### src/rtl/ydevice_pkg.sv
// ydevice_pkg: shared types and constants for the ydevice receive endpoint.
// FSM state encoding, counter width and a saturating increment helper.
package ydevice_pkg;

  // Width of the receive and error counters.
  localparam int CNT_W = 8;

  // Receive FSM states.
  typedef enum logic [1:0] {
    IDLE = 2'd0,
    ACK  = 2'd1,
    GAP  = 2'd2
  } state_e;

  // Increment that sticks at all-ones instead of wrapping.
  function automatic logic [CNT_W-1:0] sat_inc(input logic [CNT_W-1:0] v);
    return (v == '1) ? v : v + 1'b1;
  endfunction

endpackage

### src/rtl/ydevice_fifo.sv
// ydevice_fifo: synchronous FIFO with show-ahead read and registered
// full/empty flags. 2^DEPTH entries; occupancy counter is DEPTH+1 bits.
// A read of an empty FIFO is ignored. A write is accepted when not full,
// or when full together with a read in the same cycle.
module ydevice_fifo #(
  parameter int DW    = 4,
  parameter int DEPTH = 2
) (
  input  logic          clk_i,
  input  logic          rst_i,
  input  logic          wr_en,
  input  logic [DW-1:0] wr_dat,
  input  logic          rd_en,
  output logic [DW-1:0] rd_dat,
  output logic          empty,
  output logic          full
);

  localparam int N = 1 << DEPTH;
  localparam logic [DEPTH:0] FULL_CNT = {1'b1, {DEPTH{1'b0}}};

  logic [DW-1:0]    mem_q [N];
  logic [DEPTH-1:0] wr_ptr_q, wr_ptr_d;
  logic [DEPTH-1:0] rd_ptr_q, rd_ptr_d;
  logic [DEPTH:0]   cnt_q, cnt_d;
  logic             empty_q, empty_d;
  logic             full_q, full_d;
  logic             do_wr, do_rd;

  // Qualify the requests and compute next pointers, occupancy and flags.
  always_comb begin
    do_rd    = rd_en && !empty_q;
    do_wr    = wr_en && (!full_q || do_rd);
    wr_ptr_d = wr_ptr_q;
    rd_ptr_d = rd_ptr_q;
    cnt_d    = cnt_q;
    if (do_wr) wr_ptr_d = wr_ptr_q + 1'b1;
    if (do_rd) rd_ptr_d = rd_ptr_q + 1'b1;
    case ({do_wr, do_rd})
      2'b10:   cnt_d = cnt_q + 1'b1;
      2'b01:   cnt_d = cnt_q - 1'b1;
      default: cnt_d = cnt_q;
    endcase
    empty_d = (cnt_d == '0);
    full_d  = (cnt_d == FULL_CNT);
  end

  // Pointer, occupancy and flag registers.
  always_ff @(posedge clk_i or posedge rst_i) begin
    if (rst_i) begin
      wr_ptr_q <= '0;
      rd_ptr_q <= '0;
      cnt_q    <= '0;
      empty_q  <= 1'b1;
      full_q   <= 1'b0;
    end else begin
      wr_ptr_q <= wr_ptr_d;
      rd_ptr_q <= rd_ptr_d;
      cnt_q    <= cnt_d;
      empty_q  <= empty_d;
      full_q   <= full_d;
    end
  end

  // Storage array; contents need no reset because empty gates the output.
  always_ff @(posedge clk_i) begin
    if (do_wr) mem_q[wr_ptr_q] <= wr_dat;
  end

  assign rd_dat = empty_q ? '0 : mem_q[rd_ptr_q];
  assign empty  = empty_q;
  assign full   = full_q;

endmodule

### src/rtl/ydevice.sv
// ydevice: receive-side dummy endpoint for one switch Y port.
// Captures words with a registered one-cycle ack, buffers them in a small
// FIFO, counts them, and (with YDEVICE_SEQCHK_EN defined) checks that the
// data forms an incrementing sequence.
//
// Handshake: the switch holds dat_o with validrx=1 until it sees ackrx.
// A word is captured on the edge ending an IDLE cycle where validrx=1 and
// rd_full=0; ackrx is high for exactly the following cycle, during which the
// switch pops on the closing edge. Nothing is captured in ACK or GAP, so the
// word still on the bus during ACK is never taken twice.
module ydevice
  import ydevice_pkg::*;
#(
  parameter int DW      = 4,
  parameter int DEPTH   = 2,
  parameter int ACK_GAP = 0
) (
  input  logic             clk_i,
  input  logic             rst_i,
  input  logic [DW-1:0]    dat_o,
  input  logic             validrx,
  output logic             ackrx,
  input  logic             rd_en,
  output logic [DW-1:0]    rd_dat,
  output logic             rd_empty,
  output logic             rd_full,
  output logic [CNT_W-1:0] rx_count,
  output logic [CNT_W-1:0] err_count,
  output logic             err_flag,
  output logic [1:0]       dbg_state
);

  localparam logic [CNT_W-1:0] GAP_LOAD = (ACK_GAP > 0) ? CNT_W'(ACK_GAP - 1) : '0;

  state_e           state_q, state_d;
  logic [CNT_W-1:0] gap_q, gap_d;
  logic             ack_q, ack_d;
  logic [CNT_W-1:0] rx_count_q, rx_count_d;
  logic             capture;

  // Next-state, gap counter and capture decode for the receive FSM.
  always_comb begin
    state_d = state_q;
    gap_d   = gap_q;
    ack_d   = 1'b0;
    capture = 1'b0;
    case (state_q)
      IDLE: begin
        if (validrx && !rd_full) begin
          capture = 1'b1;
          ack_d   = 1'b1;
          state_d = ACK;
        end
      end
      ACK: begin
        if (ACK_GAP > 0) begin
          state_d = GAP;
          gap_d   = GAP_LOAD;
        end else begin
          state_d = IDLE;
        end
      end
      GAP: begin
        if (gap_q == '0) state_d = IDLE;
        else             gap_d   = gap_q - 1'b1;
      end
      default: state_d = IDLE;
    endcase
  end

  // Receive counter wraps naturally at 2^CNT_W.
  always_comb begin
    rx_count_d = rx_count_q;
    if (capture) rx_count_d = rx_count_q + 1'b1;
  end

  // FSM, ack and receive counter registers; reset clears ack asynchronously.
  always_ff @(posedge clk_i or posedge rst_i) begin
    if (rst_i) begin
      state_q    <= IDLE;
      gap_q      <= '0;
      ack_q      <= 1'b0;
      rx_count_q <= '0;
    end else begin
      state_q    <= state_d;
      gap_q      <= gap_d;
      ack_q      <= ack_d;
      rx_count_q <= rx_count_d;
    end
  end

  assign ackrx     = ack_q;
  assign rx_count  = rx_count_q;
  assign dbg_state = state_q;

  ydevice_fifo #(
    .DW    (DW),
    .DEPTH (DEPTH)
  ) u_fifo (
    .clk_i  (clk_i),
    .rst_i  (rst_i),
    .wr_en  (capture),
    .wr_dat (dat_o),
    .rd_en  (rd_en),
    .rd_dat (rd_dat),
    .empty  (rd_empty),
    .full   (rd_full)
  );

`ifdef YDEVICE_SEQCHK_EN
  logic             seeded_q, seeded_d;
  logic [DW-1:0]    seq_exp_q, seq_exp_d;
  logic [CNT_W-1:0] err_cnt_q, err_cnt_d;
  logic             err_flag_q, err_flag_d;

  // First capture only seeds; every capture reloads expected as word+1.
  always_comb begin
    seeded_d   = seeded_q;
    seq_exp_d  = seq_exp_q;
    err_cnt_d  = err_cnt_q;
    err_flag_d = err_flag_q;
    if (capture) begin
      seeded_d  = 1'b1;
      seq_exp_d = dat_o + 1'b1;
      if (seeded_q && (dat_o != seq_exp_q)) begin
        err_cnt_d  = sat_inc(err_cnt_q);
        err_flag_d = 1'b1;
      end
    end
  end

  // Sequence checker registers.
  always_ff @(posedge clk_i or posedge rst_i) begin
    if (rst_i) begin
      seeded_q   <= 1'b0;
      seq_exp_q  <= '0;
      err_cnt_q  <= '0;
      err_flag_q <= 1'b0;
    end else begin
      seeded_q   <= seeded_d;
      seq_exp_q  <= seq_exp_d;
      err_cnt_q  <= err_cnt_d;
      err_flag_q <= err_flag_d;
    end
  end

  assign err_count = err_cnt_q;
  assign err_flag  = err_flag_q;
`else
  assign err_count = '0;
  assign err_flag  = 1'b0;
`endif

endmodule

### config.mk
export PLATFORM = ihp-sg13g2
export DESIGN_NAME = ydevice
export DESIGN_NICKNAME = d
export VERILOG_FILES = /design/src/rtl/ydevice_pkg.sv /design/src/rtl/ydevice_fifo.sv /design/src/rtl/ydevice.sv
export SDC_FILE = /design/constraint.sdc
export NUM_CORES = 1
export LEC_CHECK = 0
export BUFFER_PORTS_ARGS = -buffer_cell sg13g2_buf_2
export CAP_MARGIN = 25
export CELL_PAD_IN_SITES_DETAIL_PLACEMENT = 0
export CELL_PAD_IN_SITES_GLOBAL_PLACEMENT = 1
export CORE_MARGIN = 22
export CORE_UTILIZATION = 50
export CTS_BUF_LIST = sg13g2_buf_4
export DETAILED_ROUTE_END_ITERATION = 6
export PLACE_DENSITY_LB_ADDON = 0.1
export SYNTH_ARGS = -nofsm -noshare
export SYNTH_HDL_FRONTEND = slang
export SYNTH_SLANG_ARGS = --single-unit
### constraint.sdc
create_clock -name clk_i -period 2.8 [get_ports clk_i]
set_input_delay 0.42 -clock clk_i [delete_from_list [all_inputs] [get_ports clk_i]]
set_output_delay 0.42 -clock clk_i [all_outputs]
set_load 0.005 [all_outputs]
==> results by group, run 1 <==
STA
  • Final Cycle Share: between 50 and 60%
  • Slew @ Worst Pin: 0.290 ns
  • RSZ-0062 raised after global routing: false
  • Post-layout min period: about 1.4 ns
  • Max transition margin: 88.4%
  • Final setup vio count: 0
  • Worst Slack Setup Final: between 1 and 1.5 ns
  • Clk_skew: 0.00459 ns
  • Max-fanout violation count: 0
  • Sum Neg Setup Slack: 0 ns
  • Final Hold Viols: 0
  • Final Max Slew Viols: 0
  • Fmax: between 0.7 and 0.8 GHz

Cells and area
  • Final cell count without fillers: 185
  • Most frequent cells in the layout: 35 x dfrbpq_1, 23 x buf_2, 16 x mux2_1, 16 x tiehi, 13 x xnor2_1
  • Share of cells above drive strength 1: about 20%
  • # diodes: 0
  • # nets final: 190
  • Utilization after layout: a little under 60%
  • Commonest non-fill, non-tap cell in the layout: dfrbpq_1
  • Filler cells: around 320
  • Final instance area: roughly 3400 um2
  • Layout area overhead: 15.5%

Critical path
  • Top Family by Delay on Critical Path: flip-flops
  • Crit path buf inv count: 1
  • Critical path endpoint category: primary output
  • Req. time, crit path: between 2 and 2.5 ns
  • Crit start category: register
  • Critical path depth in cells: 3
  • R2R Setup Slk: ~1.7 ns
  • Crit-path cells: mux4_1, and2_1, buf_2
  • Worst reg2reg path depth: 5
  • Worst Setup Path Type: reg2out
  • Max stage delay on crit path: 0.34 ns
  • Critical path arrival: 1.00 ns
  • R2r startpoint: u_fifo.full$_DFF_PP0_
  • Reg-to-Reg End: u_fifo.mem_q[3][0]$_DFFE_PP_
  • CP max stage cell: dfrbpq_1
  • CP Max Fanout: 6

Clock network
  • Cts bufs inserted: 9
  • H-tree levels: 3
  • Clock root buffer: buf_4
  • Worst skew pair latency: about 0.22 ns
  • Clock buffer depth: 2
  • CTS tree: built
  • CTS Hold Bufs: 0
  • Post-CTS Resized: 0
  • # Post-CTS Setup Buffers: 0
  • Clock transition at path regs: roughly 0.04 ns
  • Clk sink count: 35

GRT
  • GRT Max-Usage Layer: Metal2
  • Initial antenna violation count: 0
  • Gr ovfl total: 0
  • Metal3 Use GR: under 10%
  • Overall Global Routing Usage: 4.79%
  • Metal2 Use GR: 11.6%
  • First-pass GRT wire length: 7180 um
  • Vias in the first global route: around 1100
  • Largest net degree at the start of global routing: 9
  • GR Util Metal4: 0%

Synth
  • Yosys reg bits: 35
  • Post-Syn Area per Cell: 21.9 um2
  • Seq/Total Area, Yosys: approximately 58%
  • Gate Count Post-Synth: around 140
  • Synth cell types: 28
  • Synthesis warning total: 1
  • Netlist Area Pre-Place: ~3000 um2

Drt
  • Routed len/inst: around 25 um
  • Post-DRT Antenna Nets: 0
  • Post-Route WL: around 4700 um
  • Metal4 WL post-DR: ~20 um
  • 1st-iter DRT viols: 20
  • Wire length on Metal2: about 2500 um
  • Vias: between 900 and 1000
  • First-pass DRT Iterations: 4
  • Metal3 wire length: roughly 2200 um
  • # DRC: 0
  • DR vias/cell: about 5.3

Placed design
  • Number of port buffers: 23
  • GPL Wtd Cong: ~0.53
  • Pre-CTS setup slack: ~1.3 ns
  • DP HPWL: about 3600 um
  • Area after DPL: approximately 3300 um2
  • Placed instance count: between 150 and 200

Run status
  • Outcome: finished clean

Job
  • Max_cap viols: 0

Floorplan
  • Core region area: 5810 um2
  • I/O pin total: 34
  • Cell Rows: 20
  • Tap cells: 0
  • Die Span Y: between 100 and 150 um
  • Initial core utilization: roughly 51%
  • Die width: ~120 um
  • Die area: 14600 um2

Power and ir drop
  • Maximum VDD drop: about 0.0036 V
  • Lkg Pwr: between 150 and 200 nW
  • Power per Cell Area: roughly 550 nW/um2

Hold path
  • Hold wc startpoint: rx_count[7]$_DFFE_PP0P_
  • Hold Crit Class: reg2reg
  • Worst Hold End: rx_count[7]$_DFFE_PP0P_
  • Hold Path Depth: 1
how the worst max path moves through the flow:
stage	slack, ns	to	start
6_report	1.38	rd_dat[0]	u_fifo.rd_ptr_q[0]$_DFFE_PP0P_
2_1_floorplan	1.57	u_fifo.mem_q[2][0]$_DFFE_PP_	validrx
3_5_place_dp	1.34	u_fifo.mem_q[3][3]$_DFFE_PP_	validrx
4_1_cts	1.36	rd_dat[3]	u_fifo.rd_ptr_q[0]$_DFFE_PP0P_
3_3_place_gp	1.35	u_fifo.mem_q[3][1]$_DFFE_PP_	validrx
5_1_grt	1.31	rd_dat[2]	u_fifo.rd_ptr_q[0]$_DFFE_PP0P_
kinds of logic after synthesis:
logic type             Yosys count  share of synthesized area, %
AO/OA/AOI/OAI                    7                          2.45
XOR/XNOR                        16                          7.85
buffers and inverters           21                          5.15
flip-flops                      35                          57.9
multiplexers                    20                          15.0
other                            2                         0.491
AND/OR/NAND/NOR                 34                          11.2
cells in the mapped netlist:
master	count	area [um2]
inv_8	1	18.1
mux2_1	16	290
nand3b_1	1	12.7
nand2_2	1	10.9
tielo	1	7.26
nand2b_1	2	18.1
nand3_1	4	36.3
nor3_1	3	27.2
nor3_2	2	32.7
buf_1	12	87.1
nand4_1	1	10.9
buf_2	1	9.07
dfrbpq_1	35	1710
inv_1	7	38.1
nor2b_2	1	12.7
nand2_1	7	50.8
xnor2_1	13	189
and3_1	2	25.4
nor4_1	2	21.8
o21ai_1	3	27.2
mux4_1	4	152
a21oi_1	1	9.07
a221oi_1	1	14.5
xor2_1	3	43.5
tiehi	1	7.26
nor2_1	1	7.26
and2_1	7	63.5
a22oi_1	2	21.7
cell type report:
cell class	count	area [um2]	share of cell area, %
multi-input combinational	77	1080	31.5
timing repair buffer	25	223	6.53
inverter	8	56.2	1.65
clock inverter	5	27.2	0.796
tie	26	189	5.52
clock buffer	9	131	3.82
sequential	35	1710	50.2
layer usage:
| layer | part of all wire, % | vias to the layer above |
|---|---|---|
| Metal5 | 0 | - |
| Metal4 | 0.43 | 0 |
| Metal3 | 47 | 4 |
| Metal2 | 53 | 430 |
| Metal1 | - | 555 |
state kept, by name, summed over array words and instances (netlist names):
register         flops
ackrx                1
dbg_state            1
rx_count             8
u_fifo.cnt_q         3
u_fifo.empty         1
u_fifo.full          1
u_fifo.mem_q        16
u_fifo.rd_ptr_q      2
u_fifo.wr_ptr_q      2
metrics by stage:
stage,hold WS [ns],power (mW)
after global routing,0.304,1.99
after floorplan,0.268,1.48
after detailed placement,0.281,1.66
after global placement,0.273,1.65
after CTS,0.295,1.91
final,0.287,1.89
power by group:
part	internal, mW	switching, mW	total, mW
registers	1.01	0.140	1.15
clock network	0.123	0.120	0.244
logic	0.315	0.187	0.501
total	1.44	0.447	1.89
Note: power is estimated with default switching activity, not from simulation.
==> run 2: changes to the inputs <==
- ABC_AREA: default -> 1
- CORE_UTILIZATION: 50 -> 44
- clock period: 2.8 -> 1.4 ns (I/O delays scaled with it)
==> results by group, run 2 <==
Run status
  • Outcome: finished clean

Floorplan
  • I/O pin total: 34 (unchanged)
  • Die Span Y: 127 um (+4.7%)
  • Core region area: 6520 um2 (+12%)
  • Die width: 127 um (+4.7%)
  • Cell Rows: 21 (+5.0%)
  • Die area: 16000 um2 (+9.6%)
  • Initial core utilization: 46.1% (-4.9 points)
  • Tap cells: 0 (unchanged)

Placed design
  • Area after DPL: 3300 um2 (+1.2%)
  • DP HPWL: 3940 um (+9.8%)
  • Number of port buffers: 23 (unchanged)
  • GPL Wtd Cong: 0.493 (-6.3%)

GRT
  • Largest net degree at the start of global routing: 9 (unchanged)
  • First-pass GRT wire length: 7940 um (+11%)
  • Vias in the first global route: 1315 (+16%)
  • Gr ovfl total: 0 (unchanged)
  • Overall Global Routing Usage: 4.54% (-0.25 points)
  • Initial antenna violation count: 0 (unchanged)

Synth
  • Yosys reg bits: 35 (unchanged)
  • Synth area leader: dfrbpq_1
  • Gate Count Post-Synth: 185 (+37%)
  • Commonest cells post-synth: 35 x dfrbpq_1, 31 x nand2_1, 22 x inv_1, 21 x o21ai_1, 17 x nand3_1
  • Ys flop type: dfrbpq_1
  • Synth cell types: 21 (-25%)
  • Seq/Total Area, Yosys: 57.1% (-0.84 points)
  • Ranking of synthesized cells by area: dfrbpq_1 57%, nand2_1 7.5%, o21ai_1 6.3%, nand3_1 5.1%, xnor2_1 4.4%
  • Most numerous cell in the Yosys netlist: dfrbpq_1
  • Synthesis warning total: 1 (unchanged)
  • Netlist Area Pre-Place: 3000 um2 (+1.5%)
  • Synth top area share: 57.1% (-0.84 points)
  • Post-Syn Area per Cell: 16.2 um2 (-26%)

Drt
  • Routed len/inst: 20.9 um (-18%)
  • # DRC: 0 (unchanged)
  • Vias: 1213 (+23%)
  • Post-DRT Antenna Nets: 0 (unchanged)
  • DR vias/cell: 5.14 (-3.9%)
  • 1st-iter DRT viols: 64 (+220%)
  • Post-Route WL: 4940 um (+4.9%)
  • First-pass DRT Iterations: 4 (unchanged)

Cells and area
  • Max FFs per register: 16 (unchanged)
  • Layout area overhead: 15.2%
  • Final instance area: 3460 um2 (+1.2%)
  • # nets final: 241 (+27%)
  • # diodes: 0 (unchanged)
  • Most frequent cells in the layout: 34 x dfrbpq_1, 31 x nand2_1, 26 x inv_1
  • Commonest non-fill, non-tap cell in the layout: dfrbpq_1
  • Share of cells above drive strength 1: 16.5% (-3.5 points)
  • Most flop-heavy register: u_fifo.mem_q

Critical path
  • R2r startpoint: u_fifo.full$_DFF_PP0_
  • Reg-to-Reg End: u_fifo.mem_q[3][0]$_DFFE_PP_
  • Req. time, crit path: 1.19 ns (-1.19 ns)
  • Critical path arrival: 1.03 ns (+0.03 ns)
  • Worst reg2reg path depth: 4 (-1)
  • CP Max Fanout: 8 (+2)
  • R2R Setup Slk: 0.20 ns (-1.46 ns)
  • Setup crit end: rd_dat[3]
  • Critical path endpoint category: primary output
  • CP startpoint: u_fifo.rd_ptr_q[0]$_DFFE_PP0P_
  • Worst Setup Path Type: reg2out
  • Crit start category: register

Clock network
  • Clock transition at path regs: 0.04 ns (about the same)
  • Cts bufs inserted: 9 (unchanged)
  • Clock buffer depth: 2 (unchanged)
  • Clock root buffer: buf_4
  • Clk sink count: 35 (unchanged)
  • # Post-CTS Setup Buffers: 0 (unchanged)
  • CTS tree: built
  • Worst skew pair latency: 0.22 ns (about the same)
  • H-tree levels: 3 (unchanged)

STA
  • Sum Neg Setup Slack: 0 ns (unchanged)
  • Post-layout min period: around 1.2 ns
  • Clk_skew: 0.00259 ns (-0.00200 ns)
  • Final setup vio count: 0 (unchanged)
  • Max-fanout violation count: 0 (unchanged)
  • Final Max Slew Viols: 0 (unchanged)
  • Fmax: slightly above 0.8 GHz
  • Max transition margin: 88.2% (-0.22 points)
  • Final Hold Viols: 0 (unchanged)
  • Slew @ Worst Pin: 0.296 ns (+0.00561 ns)
  • RSZ-0062 raised after global routing: false
  • Final Cycle Share: 88.8%

Hold path
  • Hold Crit Class: in2reg
  • Hold wc startpoint: validrx

Power and ir drop
  • Lkg Pwr: 200 nW (+22%)
  • Power per Cell Area: 1040 nW/um2 (+89%)
  • Maximum VDD drop: 0.0128 V (+250%)

Job
  • Max_cap viols: 0 (unchanged)
==> run 2: cell count changes after synthesis, sizes merged, moves of 6 or more <==
cell    delta
mux2      -16
o21ai     +18
nand2b     +6
inv       +15
and2       -7
nand3     +13
nand2     +24
a21oi      +8
==> run 2: worst min-delay path by stage <==
stage               cells after the start  slack, ns                      endpoint
finish                                  3       0.16      dbg_state[0]$_DFFE_PP0P_
global route                            3       0.14      dbg_state[0]$_DFFE_PP0P_
CTS                                     3       0.15      dbg_state[0]$_DFFE_PP0P_
detailed placement                      2       0.28  u_fifo.mem_q[1][3]$_DFFE_PP_
global placement                        1       0.27       rx_count[7]$_DFFE_PP0P_
floorplan                               2       0.27  u_fifo.mem_q[0][0]$_DFFE_PP_
==> run 2: stage by stage <==
step	utilization [%]	instances	setup slack [ns]	power (mW)	hold WS, ns
floorplan	-	209	0.466	2.79	0.266
global placement	50.6	222	0.197	3.12	0.269
detailed placement	50.6	222	0.147	3.16	0.279
CTS	53.0	236	0.0291	3.65	0.145
global route	53.1	236	0.0470	3.85	0.139
finish	53.1	236	0.157	3.61	0.158
==> run 2: power breakdown <==
group          switching [mW]  internal, mW
sequential              0.189          1.96
clock                   0.233         0.246
combinational           0.521         0.464
total                   0.943          2.67
==> run 2: final cells by class <==
cell class / instances / area, um2
clock buffers: 9 / 131
clock inverters: 5 / 27.2
fillers: 406 / 3060
inverters: 23 / 132
multi-input cells: 109 / 1010
flip-flops and latches: 35 / 1720
tie cells: 26 / 189
repair buffers: 29 / 254
==> run 2: cell families (layout without fill, tap and decap cells) <==
group / Yosys count / after routing / synth area share (%)
flops: 35 / 35 / 57.1
buf+inv: 39 / 66 / 8.76
xor+xnor: 12 / 12 / 5.80
simple gates: 67 / 67 / 18.8
compound gates: 30 / 30 / 9.06
other cells: 2 / 26 / 0.483
==> run 2: repair_timing <==
item / CTS / global route
endpoints found under the setup margin: 0 / 3
resized for setup: 0 / 2
hold buffers: 0 / 0
hold endpoints to repair: 0 / 0
==> run 2: critical path, stage by stage, from the launching register on <==
cell and delay, ns:
dfrbpq_2 0.23, inv_2 0.07, buf_1 0.15, a21oi_1 0.11
o21ai_1 0.08, a21oi_1 0.09, buf_2 0.10
==> run 2: per-layer routing <==
layer	up-vias	global-route usage [%]	routed length (um)
Metal1	674	-	-
Metal2	531	11.6	2760
Metal3	8	7.11	2140
Metal4	0	0	34
Metal5	-	0	0
